This run uses the IHP SG13G2 PDK with a modified .lib file. The gates' delay, capacitance and power values were changed, so the results differ from those of the original IHP SG13G2. The other PDK files (.lef, .gds, wire RC) are unchanged.

[config.mk]
export PLATFORM = ihp-sg13g2
export DESIGN_NAME = ledscandec
export DESIGN_NICKNAME = d
export VERILOG_FILES = /design/src/rtl/ledscandec.sv
export SDC_FILE = /design/constraint.sdc
export NUM_CORES = 1
export LEC_CHECK = 0
export BUFFER_PORTS_ARGS = -buffer_cell sg13g2_buf_2
export CAP_MARGIN = 20
export CORE_MARGIN = 20
export CORE_UTILIZATION = 54
export CTS_CLUSTER_DIAMETER = 60
export CTS_CLUSTER_SIZE = 4
export DETAILED_ROUTE_END_ITERATION = 8
export GPL_ROUTABILITY_DRIVEN = 1
export LIB_FILES = /design/modified/sg13g2_stdcell_typ_1p20V_25C.lib
export PLACE_DENSITY_LB_ADDON = 0.08
export SETUP_SLACK_MARGIN = 0.1
export SLEW_MARGIN = 40
export SYNTH_ARGS = -nofsm -noshare
export SYNTH_HDL_FRONTEND = slang
export SYNTH_SLANG_ARGS = --single-unit
[constraint.sdc]
create_clock -name clk -period 2.7 [get_ports clk]
set_clock_uncertainty 0.15 [all_clocks]
set_input_delay 0.27 -clock clk [delete_from_list [all_inputs] [get_ports clk]]
set_output_delay 0.27 -clock clk [all_outputs]
set_load 0.02 [all_outputs]
[src/rtl/ledscandec.sv]
// ledscandec: receive side of a multiplexed 7-segment display bus.
// Debounces each digit over consecutive scans, maps segment patterns back to
// 4-bit values and hands out whole frames on a valid/ready interface.
module ledscandec #(
    parameter int DIGITS = 4,
    parameter int STABLE = 3
) (
    input  logic                  clk,
    input  logic                  rst_n,
    input  logic                  seg_vld,
    input  logic [DIGITS-1:0]     dig,
    input  logic [7:0]            led,
    output logic [4*DIGITS-1:0]   out_bin,
    output logic [DIGITS-1:0]     out_dp,
    output logic [DIGITS-1:0]     out_err,
    output logic                  out_vld,
    input  logic                  out_rdy,
    output logic                  overrun
);

    localparam logic [3:0] STB = 4'(STABLE);

    // Returns {err, bin} for the a..g part of a segment pattern.
    function automatic logic [4:0] decode(input logic [6:0] p);
        logic [4:0] r;
        case (p)
            7'b1111110: r = 5'h00;
            7'b0110000: r = 5'h01;
            7'b1101101: r = 5'h02;
            7'b1111001: r = 5'h03;
            7'b0110011: r = 5'h04;
            7'b1011011: r = 5'h05;
            7'b1011111: r = 5'h06;
            7'b1110000: r = 5'h07;
            7'b1111111: r = 5'h08;
            7'b1111011: r = 5'h09;
            7'b0000001: r = 5'h0F;
            default:    r = 5'h1E;
        endcase
        return r;
    endfunction

    logic [7:0]        cand [DIGITS];
    logic [3:0]        cnt  [DIGITS];
    logic [3:0]        cbin [DIGITS];
    logic [DIGITS-1:0] cdp;
    logic [DIGITS-1:0] cerr;
    logic [DIGITS-1:0] seen;
    logic              dirty;
    logic              presented;

    logic              smp;
    logic              load;
    logic [4:0]        dec;
    logic [DIGITS-1:0] hit;
    logic [DIGITS-1:0] match;
    logic [DIGITS-1:0] commit;
    logic [DIGITS-1:0] chg;
    logic [3:0]        nxt_cnt [DIGITS];
    logic              any_chg;

    // Sample qualification, per-digit debounce next-state and change detection.
    // When a frame loads on the same edge as a commit, the commit is compared
    // against the frame being loaded (the pre-commit committed value).
    always_comb begin
        smp     = seg_vld && $onehot(dig);
        load    = (&seen) && dirty && !out_vld;
        dec     = decode(led[7:1]);
        any_chg = 1'b0;
        for (int i = 0; i < DIGITS; i++) begin
            hit[i]   = smp && dig[i];
            match[i] = (led == cand[i]);
            if (match[i])
                nxt_cnt[i] = (cnt[i] == STB) ? cnt[i] : cnt[i] + 4'd1;
            else
                nxt_cnt[i] = 4'd1;
            commit[i] = hit[i] && (nxt_cnt[i] == STB) && (!match[i] || cnt[i] != STB);
            if (load)
                chg[i] = commit[i] &&
                         ({dec[3:0], led[0], dec[4]} != {cbin[i], cdp[i], cerr[i]});
            else
                chg[i] = commit[i] && (!presented ||
                         ({dec[3:0], led[0], dec[4]} != {out_bin[4*i +: 4], out_dp[i], out_err[i]}));
            any_chg = any_chg | chg[i];
        end
    end

    // Debounce state and committed per-digit values.
    always_ff @(posedge clk or negedge rst_n) begin
        if (!rst_n) begin
            for (int i = 0; i < DIGITS; i++) begin
                cand[i] <= '0;
                cnt[i]  <= '0;
                cbin[i] <= '0;
            end
            cdp  <= '0;
            cerr <= '0;
            seen <= '0;
        end else begin
            for (int i = 0; i < DIGITS; i++) begin
                if (hit[i]) begin
                    cnt[i] <= nxt_cnt[i];
                    if (!match[i])
                        cand[i] <= led;
                end
                if (commit[i]) begin
                    cbin[i] <= dec[3:0];
                    cdp[i]  <= led[0];
                    cerr[i] <= dec[4];
                    seen[i] <= 1'b1;
                end
            end
        end
    end

    // Frame output handshake, dirty tracking and sticky overrun.
    always_ff @(posedge clk or negedge rst_n) begin
        if (!rst_n) begin
            out_bin   <= '0;
            out_dp    <= '0;
            out_err   <= '0;
            out_vld   <= 1'b0;
            overrun   <= 1'b0;
            dirty     <= 1'b0;
            presented <= 1'b0;
        end else begin
            if (load) begin
                for (int i = 0; i < DIGITS; i++)
                    out_bin[4*i +: 4] <= cbin[i];
                out_dp    <= cdp;
                out_err   <= cerr;
                out_vld   <= 1'b1;
                presented <= 1'b1;
                dirty     <= any_chg;
            end else begin
                if (out_vld && out_rdy)
                    out_vld <= 1'b0;
                dirty <= dirty | any_chg;
            end
            if (any_chg && out_vld && dirty)
                overrun <= 1'b1;
        end
    end

endmodule

[ihp-sg13g2_excerpts/config.mk]
# Excerpt of ihp-sg13g2/config.mk
# The design's config.mk overrides what is set with ?=.
export DONT_USE_CELLS += \
sg13g2_lgcp_1 \
sg13g2_sighold \
sg13g2_slgcp_1 \
sg13g2_dfrbp_2
export CORE_MARGIN ?= 17.5
export PLACE_DENSITY ?= 0.65
export MIN_ROUTING_LAYER    ?= Metal2
export MAX_ROUTING_LAYER    ?= Metal5
[ihp-sg13g2_excerpts/tech.lef]
# Excerpt of ihp-sg13g2/lef/sg13g2_tech.lef
LAYER Metal2
  TYPE ROUTING ;
  DIRECTION VERTICAL ;
  PITCH 0.48 ;
  WIDTH 0.20 ;
END Metal2
LAYER Metal3
  TYPE ROUTING ;
  DIRECTION HORIZONTAL ;
  PITCH 0.42 ;
  WIDTH 0.20 ;
END Metal3
LAYER Metal4
  TYPE ROUTING ;
  DIRECTION VERTICAL ;
  PITCH 0.48 ;
  WIDTH 0.20 ;
END Metal4
LAYER Metal5
  TYPE ROUTING ;
  DIRECTION HORIZONTAL ;
  PITCH 0.42 ;
  WIDTH 0.20 ;
END Metal5
# Excerpt of ihp-sg13g2/lef/sg13g2_stdcell.lef
SITE CoreSite
  CLASS CORE ;
  SIZE 0.48 BY 3.78 ;
END CoreSite
[ihp-sg13g2_excerpts/setRC.tcl]
# Excerpt of ihp-sg13g2/setRC.tcl
# Resistance in kohm and capacitance in pF, per um of wire. Final timing uses extracted values instead.
set_layer_rc -layer Metal2 -resistance 2.53519E-03 -capacitance 1.69121E-04
set_layer_rc -layer Metal3 -resistance 1.54329E-03 -capacitance 1.82832E-04
set_layer_rc -layer Metal4 -resistance 6.31424E-04 -capacitance 1.66454E-04
set_layer_rc -layer Metal5 -resistance 6.84051E-04 -capacitance 8.57431E-05
set_wire_rc -signal -resistance 2.07259E-03 -capacitance 1.73072E-04
set_wire_rc -clock -resistance 2.48603E-03 -capacitance 1.44812E-04
[ihp-sg13g2_excerpts/modified/cells.lib]
/* Modified .lib (not the original IHP SG13G2 values) */
/* An excerpt, not the whole library; the values are the modified ones that the flow read. It holds,
   for a selection of cell families, the type with the most instances after synthesis (run 1). It
   also covers part of the worst setup path after synthesis (run 1). Some of that path's arcs have
   their delay table, with only the index points near the path's slews and loads. Of an arc's
   conditions, only those that set its delay on the path are kept. The other tables are samples, cut
   to their first index points. Other cells, attributes and tables are omitted. */
/* /design/modified/sg13g2_stdcell_typ_1p20V_25C.lib (modified) */
library (sg13g2_stdcell_typ_1p20V_25C) {
  delay_model : table_lookup;
  capacitive_load_unit (1,pf);
  leakage_power_unit : "1pW";
  time_unit : "1ns";
  voltage_unit : "1V";
  nom_voltage : 1.2;
  power_lut_template (POWER_7x7ds1) {
    variable_1 : input_transition_time;
    variable_2 : total_output_net_capacitance;
  }
  lu_table_template (TIMING_DELAY_7x7ds1) {
    variable_1 : input_net_transition;
    variable_2 : total_output_net_capacitance;
  }
  power_lut_template (passive_POWER_7x1ds1) {
    variable_1 : input_transition_time;
  }
  cell (sg13g2_a21oi_1) {
    area : 9.072;
    cell_leakage_power : 116.767;
    pin (Y) {
      direction : "output";
      function : "!((A1*A2)+B1)";
      max_capacitance : 0.3;
    }
    pin (A1) {
      direction : "input";
      capacitance : 0.00340573;
    }
    pin (A2) {
      direction : "input";
      capacitance : 0.00344592;
    }
    pin (B1) {
      direction : "input";
      capacitance : 0.00325247;
    }
  }
  cell (sg13g2_a221oi_1) {
    area : 14.5152;
    pin (Y) {
      direction : "output";
      function : "!((A1*A2)+(B1*B2)+C1)";
      max_capacitance : 0.3;
      timing () {
        related_pin : "C1";
        timing_sense : negative_unate;
        timing_type : combinational;
        when : "(!A1 * !A2 * B1 * !B2)";
        cell_fall (TIMING_DELAY_7x7ds1) {
          index_1 ("0.0186, 0.0966");
          index_2 ("0.001, 0.0234");
          values ( \
            "0.0392591, 0.119588", \
            "0.0783841, 0.192258" \
          );
        }
      }
    }
    pin (A1) {
      direction : "input";
      capacitance : 0.0033522;
    }
    pin (A2) {
      direction : "input";
      capacitance : 0.00339279;
    }
    pin (B1) {
      direction : "input";
      capacitance : 0.00330472;
    }
    pin (B2) {
      direction : "input";
      capacitance : 0.00341327;
    }
    pin (C1) {
      direction : "input";
      capacitance : 0.00322717;
    }
  }
  cell (sg13g2_and3_1) {
    area : 12.7008;
    cell_leakage_power : 114.396;
    pin (X) {
      direction : "output";
      function : "(A*B*C)";
      max_capacitance : 0.3;
    }
    pin (A) {
      direction : "input";
      capacitance : 0.00251036;
    }
    pin (B) {
      direction : "input";
      capacitance : 0.00248927;
    }
    pin (C) {
      direction : "input";
      capacitance : 0.00249726;
    }
  }
  cell (sg13g2_and4_2) {
    area : 16.3296;
    pin (X) {
      direction : "output";
      function : "(A*B*C*D)";
      max_capacitance : 0.6;
      timing () {
        related_pin : "C";
        timing_sense : positive_unate;
        timing_type : combinational;
        cell_rise (TIMING_DELAY_7x7ds1) {
          index_1 ("0.0966, 0.174, 0.3294");
          index_2 ("0.001, 0.0468");
          values ( \
            "0.249103, 0.377375", \
            "0.279325, 0.409081", \
            "0.328599, 0.462501" \
          );
        }
      }
    }
    pin (A) {
      direction : "input";
      capacitance : 0.00234993;
    }
    pin (B) {
      direction : "input";
      capacitance : 0.00246765;
    }
    pin (C) {
      direction : "input";
      capacitance : 0.00246549;
    }
    pin (D) {
      direction : "input";
      capacitance : 0.00247213;
    }
  }
  cell (sg13g2_buf_1) {
    area : 7.2576;
    cell_leakage_power : 125.761;
    pin (X) {
      direction : "output";
      function : "A";
      max_capacitance : 0.3;
    }
    pin (A) {
      direction : "input";
      capacitance : 0.00185598;
    }
  }
  cell (sg13g2_buf_8) {
    area : 23.5872;
    pin (X) {
      direction : "output";
      function : "A";
      max_capacitance : 2.4;
      timing () {
        related_pin : "A";
        timing_sense : positive_unate;
        timing_type : combinational;
        cell_rise (TIMING_DELAY_7x7ds1) {
          index_1 ("0.174, 0.3294, 0.6408");
          index_2 ("0.001, 0.1872");
          values ( \
            "0.149028, 0.244763", \
            "0.193843, 0.295202", \
            "0.255634, 0.369033" \
          );
        }
      }
    }
    pin (A) {
      direction : "input";
      capacitance : 0.00702394;
    }
  }
  cell (sg13g2_dfrbpq_1) {
    area : 48.9888;
    cell_leakage_power : 530.937;
    pin (Q) {
      direction : "output";
      function : "IQ";
      max_capacitance : 0.3;
      timing () {
        related_pin : "CLK";
        timing_sense : non_unate;
        timing_type : rising_edge;
        cell_rise (TIMING_DELAY_7x7ds1) {
          index_1 ("0.0186, 0.0966, 0.174");
          index_2 ("0.001, 0.0234");
          values ( \
            "0.278235, 0.39437", \
            "0.345112, 0.46227", \
            "0.390803, 0.507745" \
          );
        }
      }
    }
    pin (CLK) {
      direction : "input";
      capacitance : 0.00337901;
      internal_power () {
        rise_power (passive_POWER_7x1ds1) {
          index_1 ("0.0186, 0.0966, 0.174");
          values ( \
            "0.0112677, 0.0108737, 0.0109006" \
          );
        }
      }
    }
    pin (D) {
      direction : "input";
      capacitance : 0.00173194;
    }
    pin (RESET_B) {
      direction : "input";
      capacitance : 0.00620573;
    }
    ff (IQ,IQN) {
      clear : "RESET_B'";
      clocked_on : "CLK";
      next_state : "D";
    }
  }
  cell (sg13g2_inv_1) {
    area : 5.4432;
    cell_leakage_power : 53.5527;
    pin (Y) {
      direction : "output";
      function : "!(A)";
      max_capacitance : 0.3;
      timing () {
        related_pin : "A";
        timing_sense : negative_unate;
        timing_type : combinational;
        cell_rise (TIMING_DELAY_7x7ds1) {
          index_1 ("0.0186, 0.0966, 0.174");
          index_2 ("0.001, 0.0234");
          values ( \
            "0.0269398, 0.111215", \
            "0.0521818, 0.166866", \
            "0.0647917, 0.210949" \
          );
        }
      }
    }
    pin (A) {
      direction : "input";
      capacitance : 0.00249468;
    }
  }
  cell (sg13g2_mux2_1) {
    area : 18.144;
    cell_leakage_power : 167.511;
    pin (X) {
      direction : "output";
      function : "(!S*A0)+(S*A1)";
      max_capacitance : 0.3;
      timing () {
        related_pin : "A0";
        timing_sense : positive_unate;
        timing_type : combinational;
        cell_rise (TIMING_DELAY_7x7ds1) {
          index_1 ("0.0186, 0.0966, 0.174");
          index_2 ("0.001, 0.0234, 0.039");
          values ( \
            "0.111978, 0.212073, 0.27499", \
            "0.162314, 0.262881, 0.325934", \
            "0.196567, 0.2984, 0.361656" \
          );
        }
      }
      internal_power () {
        related_pin : "S";
        rise_power (POWER_7x7ds1) {
          index_1 ("0.0186, 0.0966");
          index_2 ("0.001, 0.0234, 0.039");
          values ( \
            "0.0147044, 0.0153209, 0.0153655", \
            "0.0145564, 0.0151417, 0.0152363" \
          );
        }
      }
    }
    pin (A0) {
      direction : "input";
      capacitance : 0.00233566;
    }
    pin (A1) {
      direction : "input";
      capacitance : 0.00242307;
    }
    pin (S) {
      direction : "input";
      capacitance : 0.00424226;
    }
  }
  cell (sg13g2_nand2_1) {
    area : 7.2576;
    cell_leakage_power : 59.3093;
    pin (Y) {
      direction : "output";
      function : "!(A*B)";
      max_capacitance : 0.3;
    }
    pin (A) {
      direction : "input";
      capacitance : 0.00331882;
    }
    pin (B) {
      direction : "input";
      capacitance : 0.00342484;
    }
  }
  cell (sg13g2_nand4_1) {
    area : 10.8864;
    pin (Y) {
      direction : "output";
      function : "!(A*B*C*D)";
      max_capacitance : 0.3;
      timing () {
        related_pin : "A";
        timing_sense : negative_unate;
        timing_type : combinational;
        cell_fall (TIMING_DELAY_7x7ds1) {
          index_1 ("0.0186, 0.0966, 0.174");
          index_2 ("0.001, 0.0234, 0.039");
          values ( \
            "0.0577136, 0.238572, 0.362302", \
            "0.0841166, 0.272196, 0.39639", \
            "0.10272, 0.305772, 0.430748" \
          );
        }
      }
    }
    pin (A) {
      direction : "input";
      capacitance : 0.00330168;
    }
    pin (B) {
      direction : "input";
      capacitance : 0.00346189;
    }
    pin (C) {
      direction : "input";
      capacitance : 0.00348343;
    }
    pin (D) {
      direction : "input";
      capacitance : 0.00344924;
    }
  }
  cell (sg13g2_nor2_1) {
    area : 7.2576;
    cell_leakage_power : 55.5587;
    pin (Y) {
      direction : "output";
      function : "!(A+B)";
      max_capacitance : 0.3;
    }
    pin (A) {
      direction : "input";
      capacitance : 0.00294946;
    }
    pin (B) {
      direction : "input";
      capacitance : 0.00283149;
    }
  }
  cell (sg13g2_nor4_2) {
    area : 21.7728;
    pin (Y) {
      direction : "output";
      function : "!(A+B+C+D)";
      max_capacitance : 0.6;
      timing () {
        related_pin : "B";
        timing_sense : negative_unate;
        timing_type : combinational;
        cell_rise (TIMING_DELAY_7x7ds1) {
          index_1 ("0.0186, 0.0966, 0.174");
          index_2 ("0.001, 0.0468");
          values ( \
            "0.178755, 0.640431", \
            "0.221377, 0.685285", \
            "0.249117, 0.720959" \
          );
        }
      }
    }
    pin (A) {
      direction : "input";
      capacitance : 0.00558611;
    }
    pin (B) {
      direction : "input";
      capacitance : 0.00554565;
    }
    pin (C) {
      direction : "input";
      capacitance : 0.0055019;
    }
    pin (D) {
      direction : "input";
      capacitance : 0.00536795;
    }
  }
  cell (sg13g2_o21ai_1) {
    area : 9.072;
    cell_leakage_power : 140.57;
    pin (Y) {
      direction : "output";
      function : "!((A1+A2)*B1)";
      max_capacitance : 0.3;
      timing () {
        related_pin : "A1";
        timing_sense : negative_unate;
        timing_type : combinational;
        cell_rise (TIMING_DELAY_7x7ds1) {
          index_1 ("0.0186, 0.0966");
          index_2 ("0.001, 0.0234, 0.039");
          values ( \
            "0.122988, 0.411474, 0.609011", \
            "0.175441, 0.471099, 0.669156" \
          );
        }
      }
    }
    pin (A1) {
      direction : "input";
      capacitance : 0.00300068;
    }
    pin (A2) {
      direction : "input";
      capacitance : 0.00297313;
    }
    pin (B1) {
      direction : "input";
      capacitance : 0.00285657;
    }
  }
  cell (sg13g2_or3_1) {
    area : 12.7008;
    cell_leakage_power : 99.9769;
    pin (X) {
      direction : "output";
      function : "(A+B+C)";
      max_capacitance : 0.3;
      timing () {
        related_pin : "A";
        timing_sense : positive_unate;
        timing_type : combinational;
        cell_rise (TIMING_DELAY_7x7ds1) {
          index_1 ("0.0186, 0.0966");
          index_2 ("0.001, 0.0234");
          values ( \
            "0.0839233, 0.171856", \
            "0.137075, 0.22552" \
          );
        }
      }
    }
    pin (A) {
      direction : "input";
      capacitance : 0.00210133;
    }
    pin (B) {
      direction : "input";
      capacitance : 0.00204738;
    }
    pin (C) {
      direction : "input";
      capacitance : 0.00194649;
    }
  }
  cell (sg13g2_xor2_1) {
    area : 14.5152;
    cell_leakage_power : 264.288;
    pin (X) {
      direction : "output";
      function : "(A^B)";
      max_capacitance : 0.3;
      timing () {
        related_pin : "B";
        timing_sense : positive_unate;
        timing_type : combinational;
        when : "!A";
        cell_rise (TIMING_DELAY_7x7ds1) {
          index_1 ("0.0186, 0.0966, 0.174");
          index_2 ("0.001, 0.0234");
          values ( \
            "0.0823447, 0.223682", \
            "0.116794, 0.26052", \
            "0.140215, 0.284024" \
          );
        }
      }
      internal_power () {
        related_pin : "B";
        rise_power (POWER_7x7ds1) {
          index_1 ("0.0186, 0.0966, 0.174");
          index_2 ("0.001, 0.0234");
          values ( \
            "0.00742155, 0.00698425", \
            "0.00669373, 0.00663575", \
            "0.00653117, 0.00655329" \
          );
        }
      }
    }
    pin (A) {
      direction : "input";
      capacitance : 0.00482603;
    }
    pin (B) {
      direction : "input";
      capacitance : 0.00431391;
    }
  }
}
Results with the modified .lib:
* Word level (Yosys, flattened, before mapping)
Cells that the tools add are included. W data, S select, Z words.
Word-level totals: bits in registers 104, output and inout port bits 26, logic and storage cells 144
Cells by class: $add $sub $neg 7, eq/ne operators 36, multiplexer cells 16, bitwise operators 8, reductions and logical operators 46
Operators with widths (number):
- $eq A7 B7 Y1 const B | 8
- $pmux W5 S11 | 1
- $ne A6 B6 Y1 | 8
- $eq A4 B2 Y1 const B | 8
- $eq A8 B8 Y1 | 4
- $mux W4 | 8
- $logic_and A1 B1 Y1 | 26
- $add A4 B1 Y4 const B | 4
- $ne A4 B2 Y1 const B | 4
- $eq A7 B6 Y1 const B | 2
- $logic_or A1 B1 Y1 | 8
- $reduce_and A2 Y1 | 4
- $eq A7 B1 Y1 const B | 1
- $mux W1 | 7
- $logic_not A1 Y1 | 6
- $add A1 B1 Y2 | 2
- $not A1 Y1 | 4
- $or A1 B1 Y1 | 4
- $reduce_and A4 Y1 | 1
- $add A2 B2 Y3 | 1
- $eq A3 B1 Y1 const B | 1
- $reduce_bool A2 Y1 | 1

* Longest topological paths before layout
Gate-level depths: netlist (run 1).
depth in word-level cells 14, gate-level depth with buffers 12, mapped depth without buffers 9

* Least setup slack after synthesis (run 1)
OpenSTA, ideal clock, no wires.
kind input -> register, from input led[3], to register dirty, setup time 0.253 ns, arrival time 2.391 ns, required time 2.297 ns, slack -0.094 ns, stages 11, path buffers 2, path through buf_8 > nor3_2 > and4_2 > a221oi_1 > a221oi_1 > buf_8 > xor2_1 > nand4_1 > a21o_1 > nor4_2 > a22oi_1
Between the ends: longest elaborated chain between the ends 12, elaborated cells on any way between the ends 69, those cells by class eq/ne: 27; mux: 10; bitwise: 4; reduce/logical: 28
Ends and longest elaborated chain:
- start, declared | RTL line 12 | input logic [7:0] led,
- branches (longest 9 deep; another with $pmux W5 S11)
- $or A1 B1 Y1 (*) | RTL line 84 | any_chg = any_chg | chg[i];
- $or A1 B1 Y1 | RTL line 138 | dirty <= dirty | any_chg;
- $mux W1 (*) | RTL line 127 | if (load) begin
- end signal, assigned | RTL line 134 | dirty <= any_chg;
- end signal, assigned | RTL line 138
- end, declared | RTL line 49 | logic dirty;
Mark *: on every way between the ends. A chain may end at the register's enable or synchronous reset.

* Worst setup path after layout (run 1)
from register cand[2] (netlist name), to register dirty
Between the ends: longest elaborated chain between the ends 10, elaborated cells on any way between the ends 13, those cells by class eq/ne: 2; mux: 3; bitwise: 2; reduce/logical: 6
Ends and longest elaborated chain:
- start, declared | RTL line 43 | logic [7:0] cand [DIGITS];
- start signal, assigned by index | RTL line 104 | cand[i] <= led;
- $eq A8 B8 Y1 (*) | RTL line 72 | match[i] = (led == cand[i]);
- $mux W4 | RTL line 73 | if (match[i])
- $eq A4 B2 Y1 | RTL line 77 | commit[i] = hit[i] && (nxt_cnt[i] == STB) && (!match[i] || cnt[i] != STB);
- $logic_and A1 B1 Y1 | RTL line 77
- $logic_and A1 B1 Y1 (*) | RTL line 77
- $logic_and A1 B1 Y1 (on tied branches) | RTL line 82, 79
- $mux W1 (*) | RTL line 78 | if (load)
- $or A1 B1 Y1 (*) | RTL line 84
- $or A1 B1 Y1 | RTL line 138
- $mux W1 (*) | RTL line 127
Mark *: on every way between the ends. The rest lies on a longest branch, timed or not.

* The excerpt's cells in the synthesized netlist (run 1)
Cells by type:
- dfrbpq_1 | number 104, area of all instances 5094.8 µm²
- mux2_1 | number 68, area of all instances 1233.8 µm²
- xor2_1 | number 39, area of all instances 566.1 µm²
- nand2_1 | number 37, area of all instances 268.5 µm²
- o21ai_1 | number 36, area of all instances 326.6 µm²
- buf_1 | number 29, area of all instances 210.5 µm²
- a21oi_1 | number 22, area of all instances 199.6 µm²
- nor2_1 | number 19, area of all instances 137.9 µm²
- inv_1 | number 15, area of all instances 81.6 µm²
- nand4_1 | number 11, area of all instances 119.8 µm²
- and3_1 | number 9, area of all instances 114.3 µm²
- buf_8 | number 4, area of all instances 94.3 µm²
- a221oi_1 | number 4, area of all instances 58.1 µm²
- nor4_2 | number 3, area of all instances 65.3 µm²
- or3_1 | number 3, area of all instances 38.1 µm²
- and4_2 | number 1, area of all instances 16.3 µm²
- types not in the excerpt (17) | number 123, area of all instances 1413.0 µm²
- total | number 527, area of all instances 10038.6 µm²

* Cell delays on the worst setup path before layout (run 1)
OpenSTA, ideal clock, no wires.
Start of the path: kind input -> register, arrival at the input port 0.2700 ns
Arc by arc:
- buf_8 | timing arc A -> X, edge in and out fall -> fall, input slew 0.0000 ns, load capacitance 0.0158 pF, arc delay 0.0748 ns, arrival at the output 0.3448 ns
- nor3_2 | timing arc B -> Y, edge in and out fall -> rise, input slew 0.0264 ns, load capacitance 0.0050 pF, arc delay 0.1426 ns, arrival at the output 0.4874 ns
- and4_2 | timing arc C -> X, edge in and out rise -> rise, input slew 0.1147 ns, load capacitance 0.0118 pF, arc delay 0.2865 ns, arrival at the output 0.7740 ns
- a221oi_1 | timing arc C1 -> Y, edge in and out rise -> fall, input slew 0.0767 ns, load capacitance 0.0091 pF, arc delay 0.1064 ns, arrival at the output 0.8803 ns
- a221oi_1 | timing arc A2 -> Y, edge in and out fall -> rise, input slew 0.1621 ns, load capacitance 0.0157 pF, arc delay 0.4679 ns, arrival at the output 1.3483 ns
- buf_8 | timing arc A -> X, edge in and out rise -> rise, input slew 0.4136 ns, load capacitance 0.0396 pF, arc delay 0.2322 ns, arrival at the output 1.5805 ns
- xor2_1 | timing arc B -> X, edge in and out rise -> rise, input slew 0.0622 ns, load capacitance 0.0033 pF, arc delay 0.1165 ns, arrival at the output 1.6970 ns
- nand4_1 | timing arc A -> Y, edge in and out rise -> fall, input slew 0.0669 ns, load capacitance 0.0031 pF, arc delay 0.0916 ns, arrival at the output 1.7886 ns
- a21o_1 | timing arc A2 -> X, edge in and out fall -> fall, input slew 0.0804 ns, load capacitance 0.0056 pF, arc delay 0.2162 ns, arrival at the output 2.0048 ns
- nor4_2 | timing arc B -> Y, edge in and out fall -> rise, input slew 0.0552 ns, load capacitance 0.0036 pF, arc delay 0.2246 ns, arrival at the output 2.2294 ns
- a22oi_1 | timing arc A2 -> Y, edge in and out rise -> fall, input slew 0.1770 ns, load capacitance 0.0017 pF, arc delay 0.1614 ns, arrival at the output 2.3908 ns
At the end point: arrival time 2.3908 ns, required time 2.2971 ns, slack -0.0937 ns

Results with the modified .lib:
==> reports/results.ini, run 1 <==
[place]
placedCellCount=633
routabilityCongestion=0.4990
numPortBuffers=41
hpwl_mm=13.71
preCtsSetupSlack_ns=-0.1730

[worst_setup_path]
arrival_ns=2.53
crit_chain=xor2_1 > nor4_2 > buf_2 > nand2_1 > nand2b_1 > nor2_1 > buf_2 > buf_2 > buf_1 > a21o_1 > nor4_2 > a22oi_1
slowest_delay_ns=0.35
timing.rr.end=dirty$_DFF_PN0_
startpoint_type=register
critical_path.reg2reg.startpoint=cand[2]$_DFFE_PN0P_
crit_top_cell=buf_2
r2r_slack_ns=0.20
worstSetupEndpointType=register
worstPathRequired_ns=2.73
worstSetupPathType=register to register
worstSetupStartpoint=cand[2]$_DFFE_PN0P_
path_max_fanout=5
slowest_stage=dfrbpq_1
rr_worst_depth=12

[power_and_ir_drop]
p_total_mw=3.856
swShare_pct=15.52
p_seq_share_pct=60.4
p_leak_nw=549.7
pwr-share-comb_pct=8.6
p_sw_mw=0.5986
internal-power_mw=3.257
clockPowerShare_pct=30.9
power_density_nw_per_um2=337.4
vdd_drop_max_uv=3955

[synthesis]
yosys.cell_types.count=33
yosysWarnings=1
synth_area_leaders=dfrbpq_1, mux2_1, xor2_1
ys_seq_elements=104
yosys.area.top_type=dfrbpq_1
synth_cells=527
ys_seq_area_share_pct=50.75
synth_top_area_share_pct=50.75
synthesis.nets=543
syn-cell-area_um2=10040
avgSynthCellArea_um2=19.05

[global_route]
grt_max_degree=17
antenna_found_initial=0
grt_use_total_pct=7.779
grt_pass1_vias=4348
grt_pass1_wl_mm=27.74
overflow=0

[min_path]
hold_end=cand[7]$_DFFE_PN0P_
hp-class=input port to register
whs_path_depth=2
holdCritStartpoint=led[7]

[drt]
viasPerCell=6.219
routed.top_layer=Metal4
num_vias=4117
wl_metal4_um=214
drcViolationCount=0
wl_metal2_mm=8.561
dr_wl_metal3_mm=8.774
drtPass1Iterations=4
drt_wl_total_mm=17.55
ant_nets=0
drtIter0Drc=155
wl_per_cell_um=26.51

[clocking]
clk_latency_ns=0.42
h-tree-depth=4
cts_tree=done
cts-root-buf=buf_4
path_clk_slew_ns=0.05
cts.sink_count=104
cts_made_buffers=17
cts_buffer_depth=2

[final_layout]
antenna_cells=0
synthToLayoutAreaGrowth_pct=13.83
nets=672
final_cells=662
final_layout_size_suffix_gt1_share_pct=14.65

[die]
dieHeight_um=176.4
dieArea_um2=31100
taps=0
die_w_um=176.4
io_pins=42
core_um2=17970
rows=35
start_util_pct=55.86

[timing]
drv_fanout=1
period_needed_ns=2.502
max_slew_margin_pct=76.80
drv_slew=0
layout_setup_ws_ns=0.1980
tightest_slew_ns=0.5818
period_share_pct=92.67
rsz0062_at_grt=false
finalSetupViolations=0
fmax_mhz=399.7
hold_viol_final=0

[run_status]
violations=max-fanout violations
status=finished, violations left

[job]
maxCapViolCount=0

power by group through the flow:
stage	Sequential (mW)	Combinational, mW	Clock (mW)
3_3_place_gp	2.36	0.311	0
3_5_place_dp	2.36	0.317	0
5_1_grt	2.34	0.359	1.26
6_report	2.33	0.332	1.19
4_1_cts	2.33	0.320	1.21
2_1_floorplan	2.34	0.260	0
cells in the mapped netlist, drive strengths merged:
cell type	count
or3	3
xor2	39
mux2	69
nand2	37
nor2b	4
and4	4
a21o	3
a221oi	4
and3	9
nand3	16
nand4	11
or4	2
nor2	19
buf	44
and2	8
o21ai	36
or2	3
inv	15
a21oi	22
nand2b	8
nand3b	4
dfrbpq	104
nor4	14
xnor2	30
a22oi	12
nor3	7
through the flow:
| stage | instance area (um^2) | TNS (ns) | hold WS [ns] | utilization, % |
|---|---|---|---|---|
| after CTS | 11340 | 0 | 0.01420 | 63.08 |
| final | 11430 | 0 | 0.05603 | 63.58 |
| after detailed placement | 10810 | -0.3431 | 0.2986 | 60.16 |
| after floorplan | 10090 | 0 | 0.2668 | - |
| after global placement | 10810 | -0.2396 | 0.2987 | 60.16 |
| after global routing | 11430 | 0 | 0.03675 | 63.58 |
critical path: cells and delay by family (launching register included):
| family | cells | cell delay [ns] |
|---|---|---|
| flops | 1 | 0.35 |
| simple gates | 5 | 0.68 |
| buf+inv | 4 | 0.58 |
| compound gates | 2 | 0.35 |
| xor+xnor | 1 | 0.14 |
flip-flops by register name, indices dropped and copies added, names as in the netlist:
signal     count
out_err        4
overrun        1
presented      1
seen           4
cand          32
cbin          16
cdp            4
dirty          1
out_dp         4
cnt           16
cerr           4
out_bin       16
out_vld        1
logic make-up after synthesis:
kind of cell,count (synthesis),synth area share [%]
xor+xnor,69,9.977
simple gates,149,14.22
buf+inv,59,5.061
flops,104,50.75
mux,69,12.49
compound gates,77,7.496
what timing repair did:
item,CTS,global route
hold buffers,1,1
setup buffers,0,2
endpoints found under the hold margin,1,1
resized for setup,0,7
setup endpoints to repair,0,8
how the worst max path moves through the flow:
stage	end	slack [ns]	cells past startpoint
after detailed placement	dirty$_DFF_PN0_	-0.17	12
final	dirty$_DFF_PN0_	0.20	12
after global placement	dirty$_DFF_PN0_	-0.13	12
after global routing	overrun$_DFFE_PN0P_	0.08	11
after floorplan	dirty$_DFF_PN0_	0.03	12
after CTS	overrun$_DFFE_PN0P_	0.19	9
layer usage:
layer	vias up	GRT usage [%]
Metal5	-	0
Metal4	0	0
Metal3	58	13.97
Metal2	1882	17.49
Metal1	2177	-
placed cells by master (no fill, tap or decap), drive strengths merged, types with 7 or more instances in the layout:
master  count
mux2       69
and2        8
nand3      16
nand2b      8
nand4      11
nor4       14
nor3        7
xnor2      30
a22oi      12
and3        9
o21ai      36
nand2      37
a21oi      22
dfrbpq    104
xor2       39
buf       177
nor2       19
inv        15
area by class of cell:
cell class                      instances  area [um^2]
Timing Repair Buffer                  154         1256
Inverter                               15        81.65
Clock buffer                           25        508.0
Fill cell                             900         6545
Multi-Input combinational cell        364         4487
Sequential cell                       104         5095
No activity file was read; power rests on OpenSTA's default activity.
==> run 2: changes to the inputs <==
- CAP_MARGIN: 20 -> 10
- GPL_TIMING_DRIVEN: not set -> 0
Results with the modified .lib:
==> run 2 against run 1 <==
The flow finishes with violations (max-fanout violations, negative setup slack). Fmax decreased by 12%. Worst setup slack got worse by 0.33 ns. Register-to-register slack got worse by 0.08 ns. Critical path depth increased by 9. Non-clock buffer count increased by 1. Sequential power about the same. Global-route usage increased by 0.62 points. Worst hold slack improved by 0.069 ns. Utilization increased by 2.4 points. Combinational power increased by 21%. Final cell count increased by 0.15%. Wire length increased by 8.5%.
==> reports/results.ini, run 2 (synthesis results as in run 1) <==
[run_status]
status=finished, violations left
violations=max-fanout violations, negative setup slack

[worst_setup_path]
arrival_ns=2.86  ; +0.33 ns
crit_top_cell=buf_1
rr_worst_depth=10  ; -2
startpoint_type=input port
worstSetupEndpointType=register
r2r_slack_ns=0.12  ; -0.08 ns
crit_chain=buf_16 > buf_16 > buf_16 > nand2b_1 > o21ai_1 > a22oi_1 > buf_2 > a221oi_1 > buf_2 > buf_1 > buf_1 > buf_1 > buf_1 > buf_1 > buf_1 > buf_2 > xnor2_1 > a22oi_1 > and2_1 > and4_1 > o21ai_1
path_max_fanout=8  ; +3
worstPathRequired_ns=2.73  ; about the same
slowest_delay_ns=0.25  ; -0.10 ns
critical_path.reg2reg.startpoint=cand[23]$_DFFE_PN0P_
worstSetupPathType=input port to register
slowest_stage=and4_1
path_delay_family=buffers and inverters
crit_buf_inv=12  ; +8
timing.rr.end=dirty$_DFF_PN0_

[final_layout]
nets=673  ; +0.15%
layout_commonest_cell=dfrbpq_1
layout_common_cells=dfrbpq_1, buf_1, mux2_1
nFillCells=837  ; -7.0%
regArea_um2=5095  ; unchanged
final_layout_size_suffix_gt1_share_pct=16.74  ; +2.1 points
multi_input_area_um2=4521  ; +0.77%
antenna_cells=0  ; unchanged
largest_register_ffs=32  ; unchanged
synthToLayoutAreaGrowth_pct=18.09
final_cells=663  ; +0.15%
fin_area_um2=11860  ; +3.7%
largest-register=cand

[timing]
period_share_pct=104.8  ; +12 points
finalSetupViolations=2  ; +2
tightest_slew_ns=0.5162  ; -0.06557 ns
finalSetupTns_ns=-0.2399  ; -0.2399 ns
drv_slew=0  ; unchanged
hold_viol_final=0  ; unchanged
layout_setup_ws_ns=-0.1295  ; -0.3275 ns
rsz0062_at_grt=true
fmax_mhz=353.4  ; -12%
max_slew_margin_pct=79.41  ; +2.6 points
period_needed_ns=2.829  ; +0.3275 ns
drv_fanout=1  ; unchanged

[drt]
drtPass1Iterations=4  ; unchanged
drcViolationCount=0  ; unchanged
drt_wl_total_mm=19.03  ; +8.5%
viasPerCell=6.437  ; +3.5%
num_vias=4268  ; +3.7%
drtIter0Drc=189  ; +22%
ant_nets=0  ; unchanged
wl_per_cell_um=28.71  ; +8.3%

[clocking]
path_clk_slew_ns=0.06  ; about the same
cts-root-buf=buf_4
clk_latency_ns=0.41  ; about the same
cts_made_buffers=17  ; unchanged
cts_tree=done
cts_buffer_depth=2  ; unchanged
h-tree-depth=4  ; unchanged
cts.sink_count=104  ; unchanged

[power_and_ir_drop]
internal-power_mw=3.297  ; +1.2%
p_total_mw=3.909  ; +1.4%
clockPowerShare_pct=30.5  ; -0.4 points
swShare_pct=15.64  ; +0.12 points
pwr-share-comb_pct=10.3  ; +1.7 points
p_sw_mw=0.6115  ; +2.1%
p_leak_nw=539.5  ; -1.9%
power_density_nw_per_um2=329.7  ; -2.3%
p_seq_share_pct=59.2  ; -1.2 points
vdd_drop_max_uv=7423  ; +88%

[global_route]
grt_pass1_vias=4461  ; +2.6%
grt_pass1_wl_mm=29.68  ; +7.0%
grt-busiest-layer=Metal2
overflow=0  ; unchanged
use_metal3_pct=14.60  ; +0.63 points
antenna_found_initial=0  ; unchanged
metal2_usage_pct=19.53  ; +2.0 points
grtUsagemetal4_pct=0  ; unchanged
grt_use_total_pct=8.403  ; +0.62 points
grt_max_degree=17  ; unchanged

[job]
maxCapViolCount=0  ; unchanged

[die]
taps=0  ; unchanged
core_um2=17970  ; unchanged
die_w_um=176.4  ; unchanged
dieHeight_um=176.4  ; unchanged
io_pins=42  ; unchanged
start_util_pct=55.86  ; unchanged
dieArea_um2=31100  ; unchanged
rows=35  ; unchanged

[min_path]
hold_end=cand[14]$_DFFE_PN0P_
holdCritStartpoint=led[6]
whs_path_depth=3  ; +1
hp-class=input port to register

[place]
routabilityCongestion=0.5005  ; +0.30%
place_area_um2=10710  ; -0.96%
placedCellCount=603  ; -4.7%
preCtsSetupSlack_ns=-1.037  ; -0.8639 ns
numPortBuffers=36  ; -12%
hpwl_mm=14.06  ; +2.6%

==> run 2: tightest hold or removal path, stage by stage <==
cell,delay [ns]
buf_8,0.08
buf_2,0.11
mux2_1,0.16
==> run 2: how the worst max path moves through the flow <==
stage | end | cells after the start | slack (ns) | startpoint
CTS | dirty$_DFF_PN0_ | 20 | -0.002 | led[4]
global placement | dirty$_DFF_PN0_ | 10 | -0.63 | led[0]
finish | overrun$_DFFE_PN0P_ | 21 | -0.13 | led[5]
detailed placement | dirty$_DFF_PN0_ | 13 | -1.04 | led[1]
global route | overrun$_DFFE_PN0P_ | 20 | -0.29 | led[2]
floorplan | dirty$_DFF_PN0_ | 12 | 0.03 | led[5]
==> run 2: layout make-up <==
cell class                 instances  area share [%]
sequential                       104           42.98
multi-input combinational        364           38.14
timing repair buffer             111           9.519
buffer                            44           4.392
clock buffer                      25           4.285
inverter                          15          0.6887
==> run 2: power groups by stage <==
stage	registers (mW)	logic (mW)	clock network (mW)
floorplan	2.34	0.260	0
global placement	2.35	0.323	0
detailed placement	2.35	0.345	0
CTS	2.31	0.386	1.21
global route	2.32	0.429	1.28
finish	2.31	0.401	1.19
==> run 2: timing repair <==
item | in CTS | in global routing
resized for setup | 37 | 14
hold buffers | 1 | 0
cloned | 0 | 0
endpoints found under the setup margin | 22 | 17
pin swaps | 17 | 15
setup buffers | 29 | 5
hold endpoints to repair | 1 | 0
==> run 2: per-stage QoR <==
step                hold slack (ns)  util, %
global placement             0.2989    57.97
global route                0.09202    65.97
CTS                          0.1032    65.19
floorplan                    0.2668        -
finish                       0.1253    65.97
detailed placement           0.3047    59.59
==> run 2: per-layer routing <==
| metal | wire length [um] | share of wire (%) |
|---|---|---|
| Metal3 | 9322 | 49 |
| Metal2 | 9320 | 49 |
| Metal4 | 352 | 1.8 |
| Metal5 | 38 | 0.20 |
==> run 3: changes to the inputs <==
- CORE_ASPECT_RATIO: not set -> 1.25
Results with the modified .lib:
==> run 3 against run 2 <==
The run still ends with max-fanout violations, negative setup slack unresolved. Wire length rose by 5.7%. Cell area rose by 2.7%. Power rose by 18%. Critical path depth fell by 4. Non-clock buffer count rose by 5. Combinational power barely moved. Via count rose by 2.7%. Global-route usage rose by 0.56 points. Critical path type unchanged.
==> reports/results.ini, run 3 (synthesis results as in run 1) <==
[run_status]
violations=max-fanout violations, negative setup slack
status=finished, violations left

[die]
taps=0  ; unchanged
core_um2=17900  ; -0.38%
io_pins=42  ; unchanged
die_w_um=162.0  ; -8.2%
dieHeight_um=192.4  ; +9.1%
dieArea_um2=31170  ; +0.22%
start_util_pct=56.08  ; +0.22 points
rows=39  ; +11%

[timing]
fmax_mhz=353.9  ; +0.14%
hold_viol_final=0  ; unchanged
finalSetupViolations=2  ; unchanged
drv_fanout=1  ; unchanged
drv_slew=0  ; unchanged
max_slew_margin_pct=75.67  ; -3.7 points
period_needed_ns=2.826  ; -0.003872 ns
hold_ws_ns=0.1683  ; +0.04293 ns
period_share_pct=104.7  ; -0.14 points
rsz0062_at_grt=true
layout_setup_ws_ns=-0.1256  ; +0.003872 ns
tightest_slew_ns=0.6100  ; +0.09381 ns

[power_and_ir_drop]
vdd_drop_max_uv=9864  ; +33%
power_density_nw_per_um2=378.2  ; +15%
p_leak_nw=513.9  ; -4.8%

[drt]
drt_wl_total_mm=20.12  ; +5.7%
viasPerCell=6.563  ; +1.9%
wl_metal4_um=797  ; +130%
num_vias=4384  ; +2.7%
dr_wl_metal3_mm=7.550  ; -19%
wl_metal2_mm=11.77  ; +26%
drcViolationCount=0  ; unchanged
wl_per_cell_um=30.12  ; +4.9%
drtIter0Drc=271  ; +43%
drtPass1Iterations=4  ; unchanged
ant_nets=0  ; unchanged

[final_layout]
layout_commonest_cell=dfrbpq_1
layout_common_cells=dfrbpq_1, buf_1, mux2_1
antenna_cells=0  ; unchanged
fin_area_um2=12170  ; +2.7%
largest_register_ffs=32  ; unchanged
nFillCells=834  ; -0.36%
final_layout_size_suffix_gt1_share_pct=16.77  ; +0.024 points
nets=678  ; +0.74%
largest-register=cand
final_cells=668  ; +0.75%
synthToLayoutAreaGrowth_pct=21.27

[clocking]
cts-root-buf=buf_8
cts_made_buffers=17  ; unchanged
path_clk_slew_ns=0.04  ; -0.02 ns
cts_buffer_depth=2  ; unchanged
cts.sink_count=104  ; unchanged
h-tree-depth=4  ; unchanged
clk_latency_ns=0.37  ; -0.04 ns
cts_tree=done

[place]
placedCellCount=603  ; unchanged
hpwl_mm=14.67  ; +4.3%
place_area_um2=10710  ; unchanged
routabilityCongestion=0.4938  ; -1.3%
numPortBuffers=36  ; unchanged

[min_path]
hp-class=input port to register

[worst_setup_path]
path_max_fanout=8  ; unchanged
startpoint_type=input port
worstSetupPathType=input port to register
slowest_delay_ns=0.29  ; +0.04 ns
crit_chain=buf_4 > buf_8 > buf_16 > nor4_2 > nor2b_2 > a21o_1 > buf_1 > a221oi_1 > buf_1 > buf_1 > buf_1 > buf_2 > xnor2_1 > or3_1 > a22oi_1 > and4_1 > a22oi_1
arrival_ns=2.77  ; -0.09 ns
crit_top_cell=buf_1
worstPathRequired_ns=2.65  ; -0.08 ns
slowest_stage=nor2b_2
worstSetupEndpointType=register

[job]
maxCapViolCount=0  ; unchanged

[global_route]
grt_pass1_wl_mm=30.97  ; +4.3%
grt_pass1_vias=4474  ; +0.29%
grt_max_degree=17  ; unchanged
overflow=0  ; unchanged
antenna_found_initial=0  ; unchanged
grt_use_total_pct=8.966  ; +0.56 points

## run 3: metrics by stage
stage	TNS (ns)	utilization (%)	worst slack, ns	power [mW]
final	-0.2474	68.00	-0.1256	4.604
after global routing	-0.4886	68.00	-0.2547	4.711
after CTS	-0.02668	67.69	-0.02668	4.613
after detailed placement	-17.87	59.82	-1.311	2.696
after global placement	-33.79	58.19	-0.7392	2.674
after floorplan	0	-	0.02571	2.596
## run 3: worst max-delay path: cells and delay by family
family	cells	cell delay, ns
AND/OR/NAND/NOR	4	0.95
buffers and inverters	8	0.82
AO/OA/AOI/OAI	4	0.61
XOR/XNOR	1	0.11
## run 3: worst paths after layout
path                                      from                endpoint  slack [ns]  depth (start not counted)
min reg2reg                seen[0]$_DFFE_PN0P_     seen[0]$_DFFE_PN0P_        0.32                          1
max in group asynchronous                rst_n  out_bin[1]$_DFFE_PN0P_        1.04                          4
max reg2reg                cand[8]$_DFFE_PN0P_         dirty$_DFF_PN0_        0.03                          9
max                                     led[4]         dirty$_DFF_PN0_       -0.13                         17
min in group asynchronous                rst_n      cnt[9]$_DFFE_PN0P_        0.30                          2
min                                     led[1]    cand[17]$_DFFE_PN0P_        0.17                          3
## run 3: repair_timing
item	4_1_cts	5_1_grt
endpoints found under the setup margin	25	12
gates resized for setup	41	2
hold endpoints to repair	1	0
setup buffers	32	7
pin swaps	25	9
hold buffers	1	0
## run 3: cell type report
type,instances,area [um^2],share of cell area (%)
clock buffer,25,865.5,7.109
multi-input combinational,364,4496,36.93
timing repair buffer,116,1136,9.329
sequential,104,5095,41.85
inverter,15,81.65,0.6706
buffer,44,500.8,4.113
## run 3: report_power, final
group          total, mW  internal [mW]  switching, mW
Sequential          2.32           2.28         0.0463
Clock               1.88           1.41          0.467
Combinational      0.398          0.231          0.166
Total               4.60           3.92          0.679
## run 3: layer usage
| layer | part of all wire, % | vias up | global-route usage (%) |
|---|---|---|---|
| Metal1 | - | 2189 | - |
| Metal2 | 59 | 2074 | 25.83 |
| Metal3 | 38 | 121 | 11.59 |
| Metal4 | 4.0 | 0 | 0.2651 |
| Metal5 | 0 | - | 0 |
